<file path="src/rtl/button_debounce_pkg.sv">
// Shared constants and helpers for the push-button debouncer.
package button_debounce_pkg;

    localparam int SYNC_STAGES = 2;

    // Width needed for a counter that must hold values 0..n.
    function automatic int cnt_width(input int n);
        return $clog2(n + 1);
    endfunction

endpackage

</file>
<file path="src/rtl/button_sync.sv">
// Parameterised-depth flip-flop synchroniser with synchronous reset to 0.
module button_sync #(
    parameter int STAGES = 2
) (
    input  logic clk,
    input  logic rst,
    input  logic d,
    output logic q
);

    logic [STAGES-1:0] sync_r;

    // Shift the raw level through the synchroniser chain.
    always_ff @(posedge clk) begin
        if (rst) begin
            sync_r <= {STAGES{1'b0}};
        end else begin
            sync_r <= {sync_r[STAGES-2:0], d};
        end
    end

    assign q = sync_r[STAGES-1];

endmodule

</file>
<file path="src/rtl/button_debounce.sv">
// Push-button debouncer: synchronise, then require N stable cycles before updating.
// Optional BUTTON_DEBOUNCE_EDGE_EN adds one-cycle press/release strobes.
module button_debounce
    import button_debounce_pkg::*;
#(
    parameter int CLK_FREQ        = 95_000,
    parameter int DEBOUNCE_PER_MS = 20
) (
    input  logic clk,
    input  logic rst,
    input  logic button_in,
`ifdef BUTTON_DEBOUNCE_EDGE_EN
    output logic button_press,
    output logic button_release,
`endif
    output logic button_valid
);

    localparam int N  = CLK_FREQ * DEBOUNCE_PER_MS;
    localparam int CW = cnt_width(N);
    localparam logic [CW-1:0] CNT_ZERO = {CW{1'b0}};
    localparam logic [CW-1:0] CNT_ONE  = CW'(1);
    localparam logic [CW-1:0] CNT_MAX  = CW'(N - 1);

    logic          sync_s;
    logic          commit_s;
    logic [CW-1:0] cnt_r;
    logic          valid_r;

    button_sync #(
        .STAGES (SYNC_STAGES)
    ) u_sync (
        .clk (clk),
        .rst (rst),
        .d   (button_in),
        .q   (sync_s)
    );

    // The Nth consecutive differing cycle commits the new level.
    assign commit_s = (sync_s != valid_r) && (cnt_r == CNT_MAX);

    // Stability counter and debounced level; any agreement restarts the period.
    always_ff @(posedge clk) begin
        if (rst) begin
            cnt_r   <= CNT_ZERO;
            valid_r <= 1'b0;
        end else if (commit_s) begin
            cnt_r   <= CNT_ZERO;
            valid_r <= sync_s;
        end else if (sync_s == valid_r) begin
            cnt_r   <= CNT_ZERO;
            valid_r <= valid_r;
        end else begin
            cnt_r   <= cnt_r + CNT_ONE;
            valid_r <= valid_r;
        end
    end

    assign button_valid = valid_r;

`ifdef BUTTON_DEBOUNCE_EDGE_EN
    logic press_r;
    logic release_r;

    // Strobes share the commit edge so they coincide with the level change.
    always_ff @(posedge clk) begin
        if (rst) begin
            press_r   <= 1'b0;
            release_r <= 1'b0;
        end else begin
            press_r   <= commit_s & sync_s;
            release_r <= commit_s & ~sync_s;
        end
    end

    assign button_press   = press_r;
    assign button_release = release_r;
`endif

endmodule

</file>
<file path="config.mk">
export PLATFORM = asap7
export DESIGN_NAME = button_debounce
export DESIGN_NICKNAME = d
export VERILOG_FILES = /design/src/rtl/button_debounce_pkg.sv /design/src/rtl/button_sync.sv /design/src/rtl/button_debounce.sv
export SDC_FILE = /design/constraint.sdc
export NUM_CORES = 1
export LEC_CHECK = 0
export BUFFER_PORTS_ARGS = -buffer_cell BUFx2_ASAP7_75t_R
export CAP_MARGIN = 20
export CORE_ASPECT_RATIO = 0.8
export CORE_UTILIZATION = 40
export CORNER = BC
export CTS_BUF_LIST = BUFx2_ASAP7_75t_R BUFx4_ASAP7_75t_R BUFx8_ASAP7_75t_R
export DETAILED_ROUTE_END_ITERATION = 12
export HOLD_SLACK_MARGIN = 15.0
export PLACE_DENSITY_LB_ADDON = 0.05
export SLEW_MARGIN = 30
export SYNTH_ARGS = -nofsm -noshare
export SYNTH_HDL_FRONTEND = slang
export SYNTH_HIERARCHICAL = 1
export SYNTH_MINIMUM_KEEP_SIZE = 0
export SYNTH_SLANG_ARGS = --single-unit
</file>
<file path="constraint.sdc">
# times in ps, capacitances in fF
create_clock -name clk -period 380 [get_ports clk]
set_input_delay 38 -clock clk [delete_from_list [all_inputs] [get_ports clk]]
set_output_delay 38 -clock clk [all_outputs]
set_load 10 [all_outputs]
</file>
<file path="asap7_excerpts/config.mk">
# Excerpt of asap7/config.mk
# A value set with ?= is a default, which the design's own settings replace.
export DONT_USE_CELLS          = *x1p*_ASAP7* *xp*_ASAP7*
export DONT_USE_CELLS          += SDF* ICG*
export PLACE_DENSITY ?= 0.60
export MIN_ROUTING_LAYER       ?= M2
export MIN_CLK_ROUTING_LAYER   ?= M4
export MAX_ROUTING_LAYER       ?= M7
</file>
<file path="asap7_excerpts/tech.lef">
# Excerpt of asap7/lef/asap7_tech_1x_201209.lef
LAYER M1
  TYPE ROUTING ;
  DIRECTION VERTICAL ;
  PITCH 0.036 ;
  WIDTH 0.018 ;
END M1
LAYER M2
  TYPE ROUTING ;
  DIRECTION HORIZONTAL ;
  WIDTH 0.018 ;
  PITCH 0.045 0.036 ;
END M2
LAYER M3
  TYPE ROUTING ;
  DIRECTION VERTICAL ;
  PITCH 0.036 ;
  WIDTH 0.018 ;
END M3
LAYER M4
  TYPE ROUTING ;
  DIRECTION HORIZONTAL ;
  PITCH 0.048 ;
  WIDTH 0.024 ;
END M4
LAYER M5
  TYPE ROUTING ;
  DIRECTION VERTICAL ;
  PITCH 0.048 ;
  WIDTH 0.024 ;
END M5
LAYER M6
  TYPE ROUTING ;
  DIRECTION HORIZONTAL ;
  PITCH 0.064 ;
  WIDTH 0.032 ;
END M6
LAYER M7
  TYPE ROUTING ;
  DIRECTION VERTICAL ;
  PITCH 0.064 ;
  WIDTH 0.032 ;
  TYPE ROUTING ;
  DIRECTION VERTICAL ;
END M7
# Excerpt of asap7/lef/asap7sc7p5t_28_R_1x_220121a.lef
SITE asap7sc7p5t
  CLASS CORE ;
  SIZE 0.054 BY 0.270 ;
END asap7sc7p5t
</file>
<file path="asap7_excerpts/setRC.tcl">
# Excerpt of asap7/setRC.tcl
# Resistance in kohm and capacitance in fF, per um of wire. Final timing uses extracted values instead.
set_layer_rc -layer M2 -resistance 4.62311E-02 -capacitance 1.84542E-01
set_layer_rc -layer M3 -resistance 3.63251E-02 -capacitance 1.53955E-01
set_layer_rc -layer M4 -resistance 2.03083E-02 -capacitance 1.89434E-01
set_layer_rc -layer M5 -resistance 1.93005E-02 -capacitance 1.71593E-01
set_layer_rc -layer M6 -resistance 1.18619E-02 -capacitance 1.76146E-01
set_layer_rc -layer M7 -resistance 1.25311E-02 -capacitance 1.47030E-01
set_wire_rc -signal -resistance 3.23151E-02 -capacitance 1.73323E-01
set_wire_rc -clock -resistance 5.13971E-02 -capacitance 1.44549E-01
</file>
<file path="asap7_excerpts/cells.lib">
/* Parts of the Liberty data used for synthesis and timing (excerpt, values as in the source).
   Cells: for some kinds of gate, the type with the most instances after synthesis of the first run.
   It also covers part of the worst setup path after layout of the first run. Delay tables are given
   for some arcs of that path. All files have the units and conditions of the first. Other cells,
   attributes and tables are omitted. */
/* asap7/lib/NLDM/asap7sc7p5t_OA_RVT_FF_nldm_211120.lib.gz */
library (asap7sc7p5t_OA_RVT_FF_nldm_211120) {
  delay_model : table_lookup;
  capacitive_load_unit (1,ff);
  leakage_power_unit : "1pW";
  time_unit : "1ps";
  voltage_unit : "1V";
  nom_temperature : 0;
  nom_voltage : 0.77;
  operating_conditions (PVT_0P77V_0C) {
    process : 1;
    temperature : 0;
    voltage : 0.77;
  }
  lu_table_template (delay_template_7x7_x1) {
    variable_1 : input_net_transition;
    variable_2 : total_output_net_capacitance;
  }
  cell (OA31x2_ASAP7_75t_R) {
    area : 0.2187;
    pin (Y) {
      direction : output;
      function : "(A1 * B1) + (A2 * B1) + (A3 * B1)";
      timing () {
        related_pin : "A1";
        timing_sense : positive_unate;
        timing_type : combinational;
        cell_fall (delay_template_7x7_x1) {
          index_1 ("5, 10, 20, 40, 80, 160, 320");
          index_2 ("1.44, 2.88, 5.76, 11.52, 23.04, 46.08, 92.16");
          values ( \
            "17.2466, 19.7762, 23.9598, 31.2385, 44.8923, 71.6939, 125.142", \
            "18.1706, 20.693, 24.8834, 32.1738, 45.8317, 72.6422, 126.089", \
            "19.7821, 22.313, 26.4907, 33.7924, 47.4501, 74.2303, 127.674", \
            "22.1453, 24.7553, 28.9957, 36.3615, 50.0199, 76.812, 130.25", \
            "25.3712, 28.1527, 32.5925, 40.1396, 53.9649, 80.9261, 134.337", \
            "29.7904, 32.7458, 37.4639, 45.2702, 59.2165, 86.0547, 139.771", \
            "34.8636, 38.2161, 43.4114, 51.69, 66.1028, 93.2623, 146.582" \
          );
        }
      }
    }
    pin (A1) {
      direction : input;
      capacitance : 0.976859;
    }
    pin (A2) {
      direction : input;
      capacitance : 0.981166;
    }
    pin (A3) {
      direction : input;
      capacitance : 1.15869;
    }
    pin (B1) {
      direction : input;
      capacitance : 0.556164;
    }
  }
  cell (OAI21x1_ASAP7_75t_R) {
    area : 0.11664;
    leakage_power () {
      value : 91.5746;
    }
    pin (Y) {
      direction : output;
      function : "(!A1 * !A2) + (!B)";
    }
    pin (A1) {
      direction : input;
      capacitance : 1.23921;
    }
    pin (A2) {
      direction : input;
      capacitance : 1.07892;
    }
    pin (B) {
      direction : input;
      capacitance : 1.37889;
    }
  }
}
/* asap7/lib/NLDM/asap7sc7p5t_SIMPLE_RVT_FF_nldm_211120.lib.gz */
library (asap7sc7p5t_SIMPLE_RVT_FF_nldm_250407) {
  lu_table_template (delay_template_7x7) {
    variable_1 : input_net_transition;
    variable_2 : total_output_net_capacitance;
  }
  cell (AND3x1_ASAP7_75t_R) {
    area : 0.08748;
    cell_leakage_power : 64.4823;
    leakage_power () {
      value : 64.4823;
    }
    pin (Y) {
      direction : output;
      function : "(A * B * C)";
    }
    pin (A) {
      direction : input;
      capacitance : 0.653322;
    }
    pin (B) {
      direction : input;
      capacitance : 0.612447;
    }
    pin (C) {
      direction : input;
      capacitance : 0.645417;
    }
  }
  cell (OR3x1_ASAP7_75t_R) {
    area : 0.08748;
    cell_leakage_power : 72.8067;
    leakage_power () {
      value : 72.8067;
    }
    pin (Y) {
      direction : output;
      function : "(A) + (B) + (C)";
    }
    pin (A) {
      direction : input;
      capacitance : 0.653695;
    }
    pin (B) {
      direction : input;
      capacitance : 0.613187;
    }
    pin (C) {
      direction : input;
      capacitance : 0.646268;
    }
  }
  cell (OR5x1_ASAP7_75t_R) {
    area : 0.11664;
    pin (Y) {
      direction : output;
      function : "(A) + (B) + (C) + (D) + (E)";
      timing () {
        related_pin : "A";
        timing_sense : positive_unate;
        timing_type : combinational;
        cell_fall (delay_template_7x7) {
          index_1 ("5, 10, 20, 40, 80, 160, 320");
          index_2 ("0.72, 1.44, 2.88, 5.76, 11.52, 23.04, 46.08");
          values ( \
            "24.8194, 27.9999, 33.1568, 41.6579, 56.3827, 83.6684, 137.092", \
            "25.8202, 29.002, 34.1527, 42.6577, 57.3906, 84.6676, 138.089", \
            "28.3299, 31.511, 36.6507, 45.1517, 59.8698, 87.1713, 140.596", \
            "33.325, 36.5633, 41.723, 50.2192, 64.9971, 92.2677, 145.692", \
            "40.8286, 43.9722, 49.1674, 57.8134, 72.8704, 100.342, 153.745", \
            "52.126, 55.4229, 60.6812, 69.2225, 84.1494, 111.89, 165.642", \
            "69.5679, 73.1669, 78.7508, 87.554, 102.501, 129.991, 183.79" \
          );
        }
      }
    }
    pin (A) {
      direction : input;
      capacitance : 0.56734;
    }
    pin (B) {
      direction : input;
      capacitance : 0.522478;
    }
    pin (C) {
      direction : input;
      capacitance : 0.520474;
    }
    pin (D) {
      direction : input;
      capacitance : 0.52088;
    }
    pin (E) {
      direction : input;
      capacitance : 0.561649;
    }
  }
}
/* asap7/lib/NLDM/asap7sc7p5t_SEQ_RVT_FF_nldm_220123.lib */
library (asap7sc7p5t_SEQ_RVT_FF_nldm_220123) {
  lu_table_template (delay_template_7x7) {
    variable_1 : input_net_transition;
    variable_2 : total_output_net_capacitance;
  }
  cell (DFFHQNx1_ASAP7_75t_R) {
    area : 0.2916;
    leakage_power () {
      value : 150.698;
    }
    pin (QN) {
      direction : output;
      function : "IQN";
      timing () {
        related_pin : "CLK";
        timing_sense : non_unate;
        timing_type : rising_edge;
        cell_fall (delay_template_7x7) {
          index_1 ("5, 10, 20, 40, 80, 160, 320");
          index_2 ("0.72, 1.44, 2.88, 5.76, 11.52, 23.04, 46.08");
          values ( \
            "32.221, 35.789, 41.5655, 50.4255, 65.2031, 92.4605, 145.878", \
            "33.746, 37.3171, 43.095, 51.954, 66.7169, 93.9906, 147.409", \
            "36.461, 40.0331, 45.8049, 54.6668, 69.46, 96.7046, 150.123", \
            "40.3932, 43.9543, 49.7248, 58.5865, 73.3693, 100.627, 154.045", \
            "45.564, 49.1282, 54.8955, 63.7651, 78.5317, 105.809, 159.231", \
            "52.3004, 55.8437, 61.6145, 70.4879, 85.2735, 112.537, 165.966", \
            "60.604, 64.1543, 69.9242, 78.7897, 93.5819, 120.861, 174.31" \
          );
        }
      }
    }
    pin (CLK) {
      direction : input;
      capacitance : 0.52201;
    }
    pin (D) {
      direction : input;
      capacitance : 0.62135;
    }
    ff (IQN,IQNN) {
      clocked_on : "CLK";
      next_state : "!D";
    }
  }
}
</file>
======== Use of the excerpt's cells after synthesis of the first run ========
instances and area
  library cell      count  area of all instances (µm²)
  DFFHQNx1          24     6.998
  AND3x1            11     0.962
  OR3x1             10     0.875
  OAI21x1           8      0.933
  OR5x1             4      0.467
  OA31x2            1      0.219
  other types (18)  54     5.497
  total             112    15.951

======== Cell delays on the worst setup path of the routed design of the first run ========
Loads are pin plus wire capacitance. Wire resistance can move a delay away from a plain table lookup.
launch
  kind .................................... register to register
  launch clock arrival .................... 36.9 ps
arc by arc
  library cell  pins       transitions   input wire delay (ps)  slew at the input (ps)  load capacitance (fF)  cell delay (ps)
  DFFHQNx1      CLK -> QN  rise -> fall  0.0                    31.1                    4.33                   52.3
  OR5x1         A -> Y     fall -> fall  0.3                    33.1                    8.26                   54.4
  OR5x1         D -> Y     fall -> fall  1.0                    51.3                    3.14                   46.6
  OA31x2        A1 -> Y    fall -> fall  0.2                    24.9                    14.88                  35.2
  OA211x2       C -> Y     fall -> fall  5.1                    49.0                    0.72                   40.3
at the end point
  data arrival time ....................... 272.2 ps
  required time ........................... 415.9 ps
  setup slack ............................. 143.7 ps

==> impl_summary.md, run 1 <==
Power and ir drop
The sequential share of power is 0.631. The combinational fraction of design power is 0.023. The maximum ir drop on the vdd rail is between 2 and 2.5 mV.

Of the total power, the share spent switching nets is 0.209. The internal power is between 0.1 and 0.15 mW. Summed over all nets, the switching power comes to 0.0317 mW. Summing internal, switching and leakage power gives 0.151 mW. The total power per unit cell area is between 8000 and 9000 nW/um^2. The cell leakage power is around 10 nW. The clock network power share is 0.346.

Critical path
The critical path is of the reg2reg type. The worst register-to-register path has a depth of 4. The most common cell type on the critical path is OR5x1. The number of buffers and inverters on the critical path is 0. The highest cell delay on the worst timing path is 54 ps. In this run the register-to-register setup slack is 144 ps.

The critical register-to-register path endpoint is cnt_r[13]. The kind of cell with the highest combined delay along the critical path is simple AND/OR/NAND/NOR gates. At the worst endpoint, the arrival time is roughly 270 ps. The critical path data required time is 416 ps. Walking the worst path, the cells encountered are OR5x1, OR5x1, OA31x2, OA211x2. The startpoint identified for the worst register-to-register timing path is cnt_r[0]. The slowest cell on the critical path is OR5x1.

STA classifies the critical path endpoint as a flop. The kind of start point of the critical path is a flop. Of all nets on the critical path, the largest fanout is 21.

Logic synthesis
For this run, the number of Yosys warnings is 33. Counting every instance in the synthesized netlist gives 112. The post-synthesis net count is about 120. Of the total synthesized cell area, the portion taken by XOR and XNOR cells is 0.0402.

The share of the Yosys chip area taken by registers is 0.439. The combinational family with the most area after synthesis is simple AND/OR/NAND/NOR gates. After synthesis the netlist holds a flip-flop and latch count of 24. The compound-cell area share of the yosys netlist is 0.144. Of the total synthesized cell area, the portion taken by AND, OR, NAND and NOR gates is 0.329. Counting distinct cell types in the post-synthesis netlist gives 24. The area of the mapped netlist is about 16 sq um. The adder and majority gate portion of the synthesized area is 0.

The average instance in the mapped netlist occupies roughly 0.14 sq um.

Layout
The final antenna diode count is 0. The number of fill cells in the layout is between 150 and 200. The share of the core filled with cells is 0.460. The fraction of layout cells with a size suffix above 1 is 0.299. The post-route standard cell area excluding fillers is roughly 17 sq um. The finished layout holds 157 standard cells, fillers aside. The final layout net count is between 100 and 150. The layout-stage area growth over the synthesis result is 9.23%.

STA
Setup violations remaining at the end of the flow were counted as 0. The largest clock skew in the final design is ~3.6 ps. Static timing analysis puts the maximum clock frequency at 4.23 GHz. The part of the cycle the worst path needs is 0.622. On the final layout, the worst hold slack is about 20 ps. At the pin with the least slew margin, the transition time is between 70 and 80 ps. The max-slew headroom at the worst pin is 0.766. Summed over all failing endpoints, the final setup total negative slack is 0 ps. The smallest clock period supported by the final layout is computed as ~240 ps.

Setup repair after global routing left no endpoint under its margin. The final count of pins violating max slew was 0. The smallest setup slack after layout is between 100 and 150 ps. The hold violation count in the final report is 0.

Route
The number of DRC violations after detailed-routing iteration 0 is 15. The remaining antenna violation count is 0. After detailed routing, the number of vias per cell comes to approximately 6.2. Dividing the detail-routed wire length by the instance count gives 1.43 um. The wire length reported by the detailed router is around 220 um. After detailed routing, the number of remaining DRC violations is 0. The first detailed-routing pass took 2 iterations. The routed layout has 981 vias.

Placement
The total placed cells including tap cells is between 150 and 200. In this run the cell area measured after placement is approximately 17 sq um. The detailed-placement wirelength estimate is 160 um. The post-placement worst setup slack is approximately 140 ps. The congestion estimate from routability-driven global placement came to roughly 0.54. The count of input and output buffers is 3.

Floorplanning
The floorplan step defined a core boundary enclosing between 30 and 40 sq um. Measured along the y axis, the die boundary spans roughly 7.6 um. Pin placement for this block handled 4 I/O pins.

The floorplan step set the die width to ~9.1 um. The initial utilization of the core area, before any placement, comes to 0.421. The floorplan has 20 rows. The floorplan step defined a die boundary enclosing about 70 sq um.

Clock tree
In this run the clock root is driven by a BUFx2. The clock latency reported for the late side of the worst-skew pair is ~37 ps. Clock-pin slew was measured on the worst setup and hold paths at slightly above 30 ps. The CTS tree is built.

Buffers inserted to repair hold after CTS numbered 2. The total CTS buffers is 3. The number of H-tree levels is 1.

Counting along the longest clock path gives a buffer depth of 2. The TritonCTS sink count is 24. Post-CTS repair changed the size of 0 cells. The number of buffers inserted to repair setup after CTS is 0.

Hold path
The endpoint with the worst hold slack is u_sync/sync_r[1]. The hold-critical path depth is 3. The hold path startpoint is rst. The min-delay analysis places its worst path in the category in2reg.

Flow run
The number of maximum-capacitance violations is 0.

Status
The run finished with clean final reports.

Global route
For this run, the total global-route usage over all layers was measured as 0.0428. The pin count of the biggest net entering global routing is 22. For this run the aggregate overflow at the end of global routing stands at 0. The number of global-route vias before repair was around 900. The wire length of the first global-routing pass is between 300 and 400 um.
-- per-layer routing --
layer / global-route usage / vias to the layer above / routed length [um]
M7: 0 / - / 0
M6: 0 / 0 / 0
M5: 0.0113 / 0 / 3
M4: 0.0233 / 6 / 18
M3: 0.0729 / 51 / 100
M2: 0.104 / 517 / 101
M1: - / 407 / -
-- logic make-up after synthesis --
logic type,Yosys count
AND/OR/NAND/NOR,55
flip-flops,24
AO/OA/AOI/OAI,18
buffers and inverters,11
XOR/XNOR,4
-- how the worst max path moves through the flow --
stage / to / slack, ps / start / cells after the start
2_1_floorplan: cnt_r[14] / 171 / cnt_r[0] / 6
3_3_place_gp: cnt_r[14] / 146 / cnt_r[0] / 4
3_5_place_dp: cnt_r[14] / 144 / cnt_r[0] / 4
4_1_cts: cnt_r[14] / 147 / cnt_r[0] / 4
5_1_grt: cnt_r[13] / 137 / cnt_r[0] / 4
6_report: cnt_r[13] / 144 / cnt_r[0] / 4
-- synth_stat cells --
library cell | n | area [sq um]
AND2x2 | 4 | 0.350
AND2x4 | 1 | 0.146
AND3x1 | 11 | 0.962
AO21x1 | 1 | 0.0875
AO31x2 | 1 | 0.233
BUFx2 | 1 | 0.0729
BUFx3 | 1 | 0.0875
BUFx6f | 2 | 0.292
DFFHQNx1 | 24 | 7.00
INVx1 | 6 | 0.262
INVx2 | 1 | 0.0583
NAND2x1 | 8 | 0.700
NOR2x1 | 3 | 0.262
NOR3x1 | 2 | 0.321
OA211x2 | 7 | 0.816
OA31x2 | 1 | 0.219
OAI21x1 | 8 | 0.933
OR2x2 | 5 | 0.437
OR2x4 | 1 | 0.117
OR3x1 | 10 | 0.875
OR3x2 | 1 | 0.102
OR4x1 | 5 | 0.510
OR5x1 | 4 | 0.467
XOR2x2 | 4 | 0.642
-- worst register-to-register path, delay by kind of cell, from the launching register on --
kind,cells,stage delay (ps)
AO/OA/AOI/OAI,2,81
AND/OR/NAND/NOR,2,102
flip-flops,1,52
-- power by group through the flow --
stage | Combinational [mW] | Clock (mW) | Sequential [mW]
floorplan | 0.00252 | 0 | 0.0991
global placement | 0.00305 | 0 | 0.0991
detailed placement | 0.00305 | 0 | 0.0991
CTS | 0.00350 | 0.0531 | 0.0953
global route | 0.00365 | 0.0558 | 0.0954
finish | 0.00348 | 0.0523 | 0.0953
-- area by class of cell --
type	count	area [sq um]	area share
Clock buffer	4	0.394	0.0226
Sequential cell	24	7.00	0.402
Multi-Input combinational cell	77	8.18	0.469
Inverter	7	0.321	0.0184
Timing Repair Buffer	5	0.365	0.0209
Tap cell	40	1.17	0.0669
-- registers in the layout, indices dropped and copies added, names as in the netlist --
signal and count:
button_valid 1, cnt_r 21, u_sync/sync_r 2
-- placed cells by master (no fill, tap or decap) --
| cell type | synthesis | routed |
|---|---|---|
| OR5x1 | 4 | 4 |
| BUFx8 | 0 | 1 |
| NOR3x1 | 2 | 2 |
| INVx1 | 6 | 6 |
| BUFx2 | 1 | 8 |
| OR2x4 | 1 | 1 |
| OA211x2 | 7 | 7 |
| INVx2 | 1 | 1 |
| OA31x2 | 1 | 1 |
| NOR2x1 | 3 | 3 |
| OR3x2 | 1 | 1 |
| OR3x1 | 10 | 10 |
| NAND2x1 | 8 | 8 |
| AO21x1 | 1 | 1 |
| AO31x2 | 1 | 1 |
| OAI21x1 | 8 | 8 |
| OR2x2 | 5 | 5 |
| AND2x2 | 4 | 4 |
| OR4x1 | 5 | 5 |
| DFFHQNx1 | 24 | 24 |
| AND3x1 | 11 | 11 |
| AND2x4 | 1 | 1 |
| XOR2x2 | 4 | 4 |
Power figures use the tool's default switching activity.
==> run 2: changes to the inputs <==
==> constraint.sdc (replaced) <==
# times in ps, capacitances in fF
create_clock -name clk -period 230 [get_ports clk]
set_input_delay 23 -clock clk [delete_from_list [all_inputs] [get_ports clk]]
set_output_delay 23 -clock clk [all_outputs]
set_load 10 [all_outputs]
==> run 2 against run 1 <==
  * Global-route usage increased by 0.35 points
  * Critical path depth increased by 1
  * First-iteration DRC count increased by 73%
  * Via count increased by 1.1%
  * Register-to-register slack got worse by 120 ps
  * Cell count increased by 4.5%
  * Combinational power increased by 110%
  * Clock skew decreased by 0.43 ps
  * Sequential power increased by 65%
  * Flip-flop and latch count unchanged
  * Sequential share of layout area decreased by 1.1 points
  * Hold slack got worse by 0.31 ps
  * Critical path type unchanged
  * Critical endpoint is now cnt_r[1]
  * Largest cell class unchanged
  * Largest power group unchanged
==> impl_summary.md, run 2 (synthesized netlist as in run 1, its figures left out) <==
Critical path
The slowest cell on the critical path is DFFHQNx1. The critical path is of the reg2reg type. The type of destination of the critical path is a flop. The origin of the worst setup path is cnt_r[13]. The startpoint identified for the worst register-to-register timing path is cnt_r[13]. The number of buffers and inverters on the critical path is 1. Setup slack on the worst reg-to-reg path comes out at approximately 25 ps. Broken down by cell family, the worst path's largest delay share belongs to simple AND/OR/NAND/NOR gates. The worst setup path is launched from a flop. The highest cell delay on the worst timing path is 50 ps. The arrival time at the worst endpoint is approximately 240 ps. The count of cell instances traversed by the critical path is 5. The critical register-to-register path endpoint is cnt_r[1].

The cell depth of the worst flop-to-flop path is 5. For the worst setup path, the data required time is between 200 and 300 ps. The critical path goes through OR4x1, OR5x1, OA31x2, BUFx3, AND2x2.

The largest fanout on the critical path is 14. The capturing instance or port of the critical path is cnt_r[1].

Layout
The most common cell after layout, fill and taps aside is DFFHQNx1. The multi-input combinational cells in the finished layout cover a total of 8.18 sq um. The library cells used most frequently in the layout, excluding fill and tap cells, are DFFHQNx1 (24), AND3x1 (11), OR3x1 (10), BUFx2 (10). The largest register by flop count is cnt_r. The register with the most flip-flops in the layout has 21 of them.

The layout-stage area growth over the synthesis result is 12.3%. 0 antenna diodes ended up in the layout. The final layout net count is between 100 and 150.

The sequential standard cell area is between 6 and 7 sq um. The fraction of layout cells with a size suffix above 1 is 0.339. The number of fill cells in the layout is about 190.

Clock tree
The clock passes through at most 2 buffers. The CTS tree is built. CTS built an H-tree with a depth of 1. The clock tree root buffer cell is BUFx2. Counting every sink on the clock net gives 24. The clock latency reported for the late side of the worst-skew pair is 36 ps. The total CTS buffers is 3. The number of buffers inserted to repair setup after CTS is 0. The clock-pin slew of the registers on the worst-case setup and hold paths is 28 ps.

Flow run
Across the run, the number of max-cap violations was 0.

Route
The wire length reported by the detailed router is between 200 and 250 um. Dividing the detail-routed via count by the number of cells gives 6.05. The number of DRC violations after detailed-routing iteration 0 is 26. The total DRC errors in the routed layout is 0. Dividing the detail-routed wire length by the instance count gives approximately 1.4 um.

The via count of the routed design is about 1000. The remaining antenna violation count is 0. The first TritonRoute pass finished after 4 iterations.

STA
The final setup violation count is 0. The largest clock skew in the final design is 3.16 ps. The part of the cycle the worst path needs is 0.893.

Setup repair after global routing left no endpoint under its margin. At the pin with the least slew margin, the transition time is around 43 ps. The final count of pins violating max slew was 0.

The time the worst path needs with I/O delays and setup is around 200 ps. Measured against its own limit, the worst slew margin works out to 0.865. The hold violation count in the final report is 0. In the final timing run, aggregate negative setup slack is 0 ps.

The achievable frequency is roughly 5 GHz.

Hold path
The tightest min-delay check is of the in2reg type. The hold path startpoint is rst. The hold-critical path depth is 4.

Floorplanning
The initial utilization of the core area, before any placement, comes to 0.421. The total die area is 69.3 sq um. The row count is 20. The floorplan step set the die width to 9.06 um.

The area inside the core boundary is approximately 38 sq um. The die height is around 7.6 um. 4 I/O pins were placed.

Status
The run finished with clean final reports.

Placement
In this run the tool buffered the top-level ports with 3 buffer cells. The detailed-placement wirelength estimate is 176 um. The final RePlAce weighted congestion is about 0.55.

Global route
The global route total overflow is 0. The pin count of the biggest net entering global routing is 15. The combined global-route utilization of all metal layers is 0.0463. The wire length of the first global-routing pass is around 400 um.

The number of global-route vias before repair was around 950.

Power and ir drop
The analysis attributes to cell leakage a power of 10.6 nW. The design draws ~0.23 mW. VDD sags by at most 2.93 mV. In this run the power density over the cells is around 13000 nW/um^2.
## run 2: cell types whose count changed in the layout (fill, tap and decap cells not counted), sizes merged
cell / change
BUF: +7
## run 2: area by class of cell
cell class              instances  share of cell area
clock buffers                   3              0.0122
repair buffers                 13              0.0578
multi-input cells              77               0.456
flip-flops and latches         24               0.391
well taps                      40              0.0651
inverters                       7              0.0179
## run 2: per-stage QoR
step	worst slack [ps]	hold WS [ps]	util	std cells	area, sq um
after global routing	18.7	20.0	0.473	164	17.9
after CTS	25.1	18.3	0.473	164	17.9
after floorplan	21.2	18.2	-	112	16.0
after global placement	25.0	33.3	0.459	157	17.4
final	24.5	19.9	0.473	164	17.9
after detailed placement	25.1	33.4	0.459	157	17.4
## run 2: worst min path at each step
stage | slack, ps | end
2_1_floorplan | 18 | u_sync/sync_r[1]
3_3_place_gp | 33 | u_sync/sync_r[1]
3_5_place_dp | 33 | u_sync/sync_r[1]
4_1_cts | 18 | u_sync/sync_r[1]
5_1_grt | 20 | u_sync/sync_r[1]
6_report | 20 | u_sync/sync_r[1]
## run 2: timing repair
| action | in CTS | in global routing |
|---|---|---|
| hold buffers | 4 | 0 |
| resized for setup | 0 | 0 |
| endpoints found under the hold margin | 2 | 0 |
## run 2: worst min-delay path, stage by stage
cell and delay, ps:
BUFx2 10, BUFx2 14, BUFx2 15, NOR2x1 7
## run 2: layer usage
layer	GRT usage	vias up	routed length [um]
M2	0.107	530	110
M1	-	422	-
M5	0.0113	0	4
M7	0	-	0
M6	0	0	0
M4	0.0214	6	13
M3	0.0877	34	109
## run 2: power by group
part           internal (mW)  switching (mW)  total [mW]
Combinational        0.00397         0.00333     0.00731
Clock                 0.0180          0.0449      0.0629
Sequential             0.157        0.000337       0.157
==> run 3: changes to the inputs <==
--- a/config.mk
+++ b/config.mk
@@ -10,7 +10,7 @@
 export CORE_ASPECT_RATIO = 0.8
 export CORE_UTILIZATION = 40
 export CORNER = BC
-export CTS_BUF_LIST = BUFx2_ASAP7_75t_R BUFx4_ASAP7_75t_R BUFx8_ASAP7_75t_R
+export CTS_BUF_LIST = BUFx16f_ASAP7_75t_R
 export DETAILED_ROUTE_END_ITERATION = 12
 export HOLD_SLACK_MARGIN = 15.0
 export PLACE_DENSITY_LB_ADDON = 0.05
==> run 3 against run 2 <==
  * Clock skew is 1.8 ps lower
  * Die area unchanged
  * Cell area increased by 3.3%
  * Cell count fell by 1.2%
  * Critical endpoint unchanged
  * Largest power group is now clock
==> impl_summary.md, run 3 (synthesized netlist as in run 1, its figures left out) <==
Floorplanning
The effective utilization at floorplan is 0.421. The row count is 20. In this run the horizontal extent of the chip is just over 9 um.

The total die area is between 60 and 70 sq um. The boundary pin count is 4. The area inside the core boundary is roughly 38 sq um. The die is between 7 and 8 um tall.

Global route
For this run the aggregate overflow at the end of global routing stands at 0. The combined global-route utilization of all metal layers is 0.0461. The number of global-route vias before repair was around 940. Entering global routing, the biggest net connects 15 pins. The first global-routing pass estimated between 300 and 400 um of wire.

STA
The hold violation count in the final report is 0. Subtracting the final worst setup slack from the clock period gives 206 ps. The achievable frequency is slightly below 5 GHz. The final count of pins violating max slew is 0. The final setup violation count is 0. Setup repair after global routing left no endpoint under its margin. The final total negative setup slack is 0 ps. The max-slew headroom at the worst pin is 0.863. The largest clock skew in the final design is approximately 1.4 ps. Dividing the final minimum period by the clock period gives 0.894. At the pin with the least slew margin, the transition time is roughly 44 ps.

Power and ir drop
The switching power summed over all nets is between 0.05 and 0.06 mW. The total power per unit cell area is roughly 18000 nW/um^2. The completed layout was analyzed and its total power is 0.341 mW. The analysis attributes to cell leakage a power of between 10 and 15 nW. The share of total power dissipated in the clock network is 0.513. The internal power is roughly 0.28 mW.

Of the total power, combinational logic draws 0.019. The maximum ir drop on the vdd rail is between 6 and 7 mV. The share of total power dissipated in sequential elements is 0.468. Of the total power, the share spent switching nets is 0.174.

Route
The wire length reported by the detailed router is between 200 and 250 um. The number of DRC violations after detailed-routing iteration 0 is 19. The total DRC errors in the routed layout is 0.

The first-pass iteration count of the detailed router is 4. After detailed routing, the number of vias per cell comes to 6.03. Dividing the detail-routed wire length by the instance count gives between 1 and 1.5 um. The remaining antenna violation count is 0.

The via count of the routed design is 977.

Critical path
On the worst path, the slowest cell contributes a delay of ~45 ps. The arrival time at the worst endpoint is ~230 ps. The origin of the worst setup path is cnt_r[13]. The slowest stage of the critical path is the DFFHQNx1 cell. The type of the worst setup path is reg2reg. The worst setup path is launched from a flop. The critical path data required time is around 250 ps. Along the worst path, the maximum fanout reaches 14. The worst register-to-register path begins at cnt_r[13]. The setup check on the worst reg-to-reg path leaves a slack of around 24 ps. The worst setup path is captured at a flop.

The signal on the critical path passes through OR4x1, OR5x1, OA31x2, BUFx3, AND2x2.

Hold path
The worst hold path begins at rst. The path class of the tightest hold or removal check is in2reg.

Layout
0 antenna diodes ended up in the layout. In the layout the commonest cells are DFFHQNx1 (24), AND3x1 (11), OR3x1 (10), NAND2x1 (8), OAI21x1 (8). The number of flip-flops in the largest register is 21. Of the cells placed in the final design, the portion with a size suffix greater than 1 is 0.328. The net count of the finished layout is about 130. Ranked by flip-flop count, first place goes to cnt_r.

Compared with the post-synthesis result, the final layout area differs by 16.1%. The most common cell after layout, fill and taps aside is DFFHQNx1.

Clock tree
The clock tree root buffer cell is BUFx16f. The CTS tree is built. The TritonCTS sink count is 24. The clock latency reported for the late side of the worst-skew pair is about 29 ps. In this run the number of H-tree levels came out at 1.

The buffer levels on the longest clock path is 2. The clock-pin slew of the registers on the worst-case setup and hold paths is between 8 and 9 ps. The number of clock buffers added by TritonCTS is 3. In this run the post-CTS setup repair buffer count came out at 0.

Flow run
The number of maximum-capacitance violations is 0.

Status
The run finished with clean final reports.

Placement
The count of buffers added on input and output ports is 3. Routability-driven placement finished with a final weighted congestion of 0.551. After legalization and detailed placement, the total HPWL measured approximately 180 um.
run 3: area by class of cell:
| type | instances | area (sq um) |
|---|---|---|
| fillers | 179 | 19.4 |
| multi-input cells | 77 | 8.18 |
| flip-flops and latches | 24 | 7.00 |
| well taps | 40 | 1.17 |
| clock buffers | 3 | 0.962 |
| repair buffers | 11 | 0.889 |
| inverters | 7 | 0.321 |
run 3: worst paths after layout:
path                                          to  cells after the start
worst min-delay path            u_sync/sync_r[1]                      3
worst min register to register  u_sync/sync_r[1]                      1
worst max register to register          cnt_r[1]                      5
worst max-delay path                    cnt_r[1]                      5
run 3: worst max-delay path: cells and delay by family (launching register included):
| kind | cells | cell delay, ps |
|---|---|---|
| buf+inv | 1 | 25 |
| flops | 1 | 45 |
| simple gates | 3 | 97 |
| compound gates | 1 | 33 |
run 3: routing by layer:
metal / track usage / vias to the layer above / wire length [um]
M6: 0 / 0 / 0
M2: 0.107 / 522 / 108
M4: 0.0214 / 6 / 12
M1: - / 418 / -
M3: 0.0882 / 31 / 109
M5: 0.00943 / 0 / 4
M7: 0 / - / 0
run 3: metrics by stage:
step	area, sq um	util	std cells	hold slack (ps)	worst slack, ps
floorplan	16.0	-	112	18.2	21.2
global placement	17.4	0.459	157	33.3	25.0
detailed placement	17.4	0.459	157	33.4	25.1
CTS	18.5	0.488	162	16.7	24.8
global route	18.5	0.488	162	17.3	19.1
finish	18.5	0.488	162	17.3	24.4
run 3: what timing repair did:
item / 4_1_cts / 5_1_grt
resized for setup: 0 / 0
hold endpoints to repair: 2 / 0
hold buffers: 2 / 0
run 3: power by group through the flow:
stage | logic, mW | registers (mW) | clock network, mW
after floorplan | 0.00416 | 0.164 | 0
after global placement | 0.00577 | 0.164 | 0
after detailed placement | 0.00577 | 0.164 | 0
after CTS | 0.00651 | 0.160 | 0.177
after global routing | 0.00686 | 0.159 | 0.182
final | 0.00655 | 0.160 | 0.175
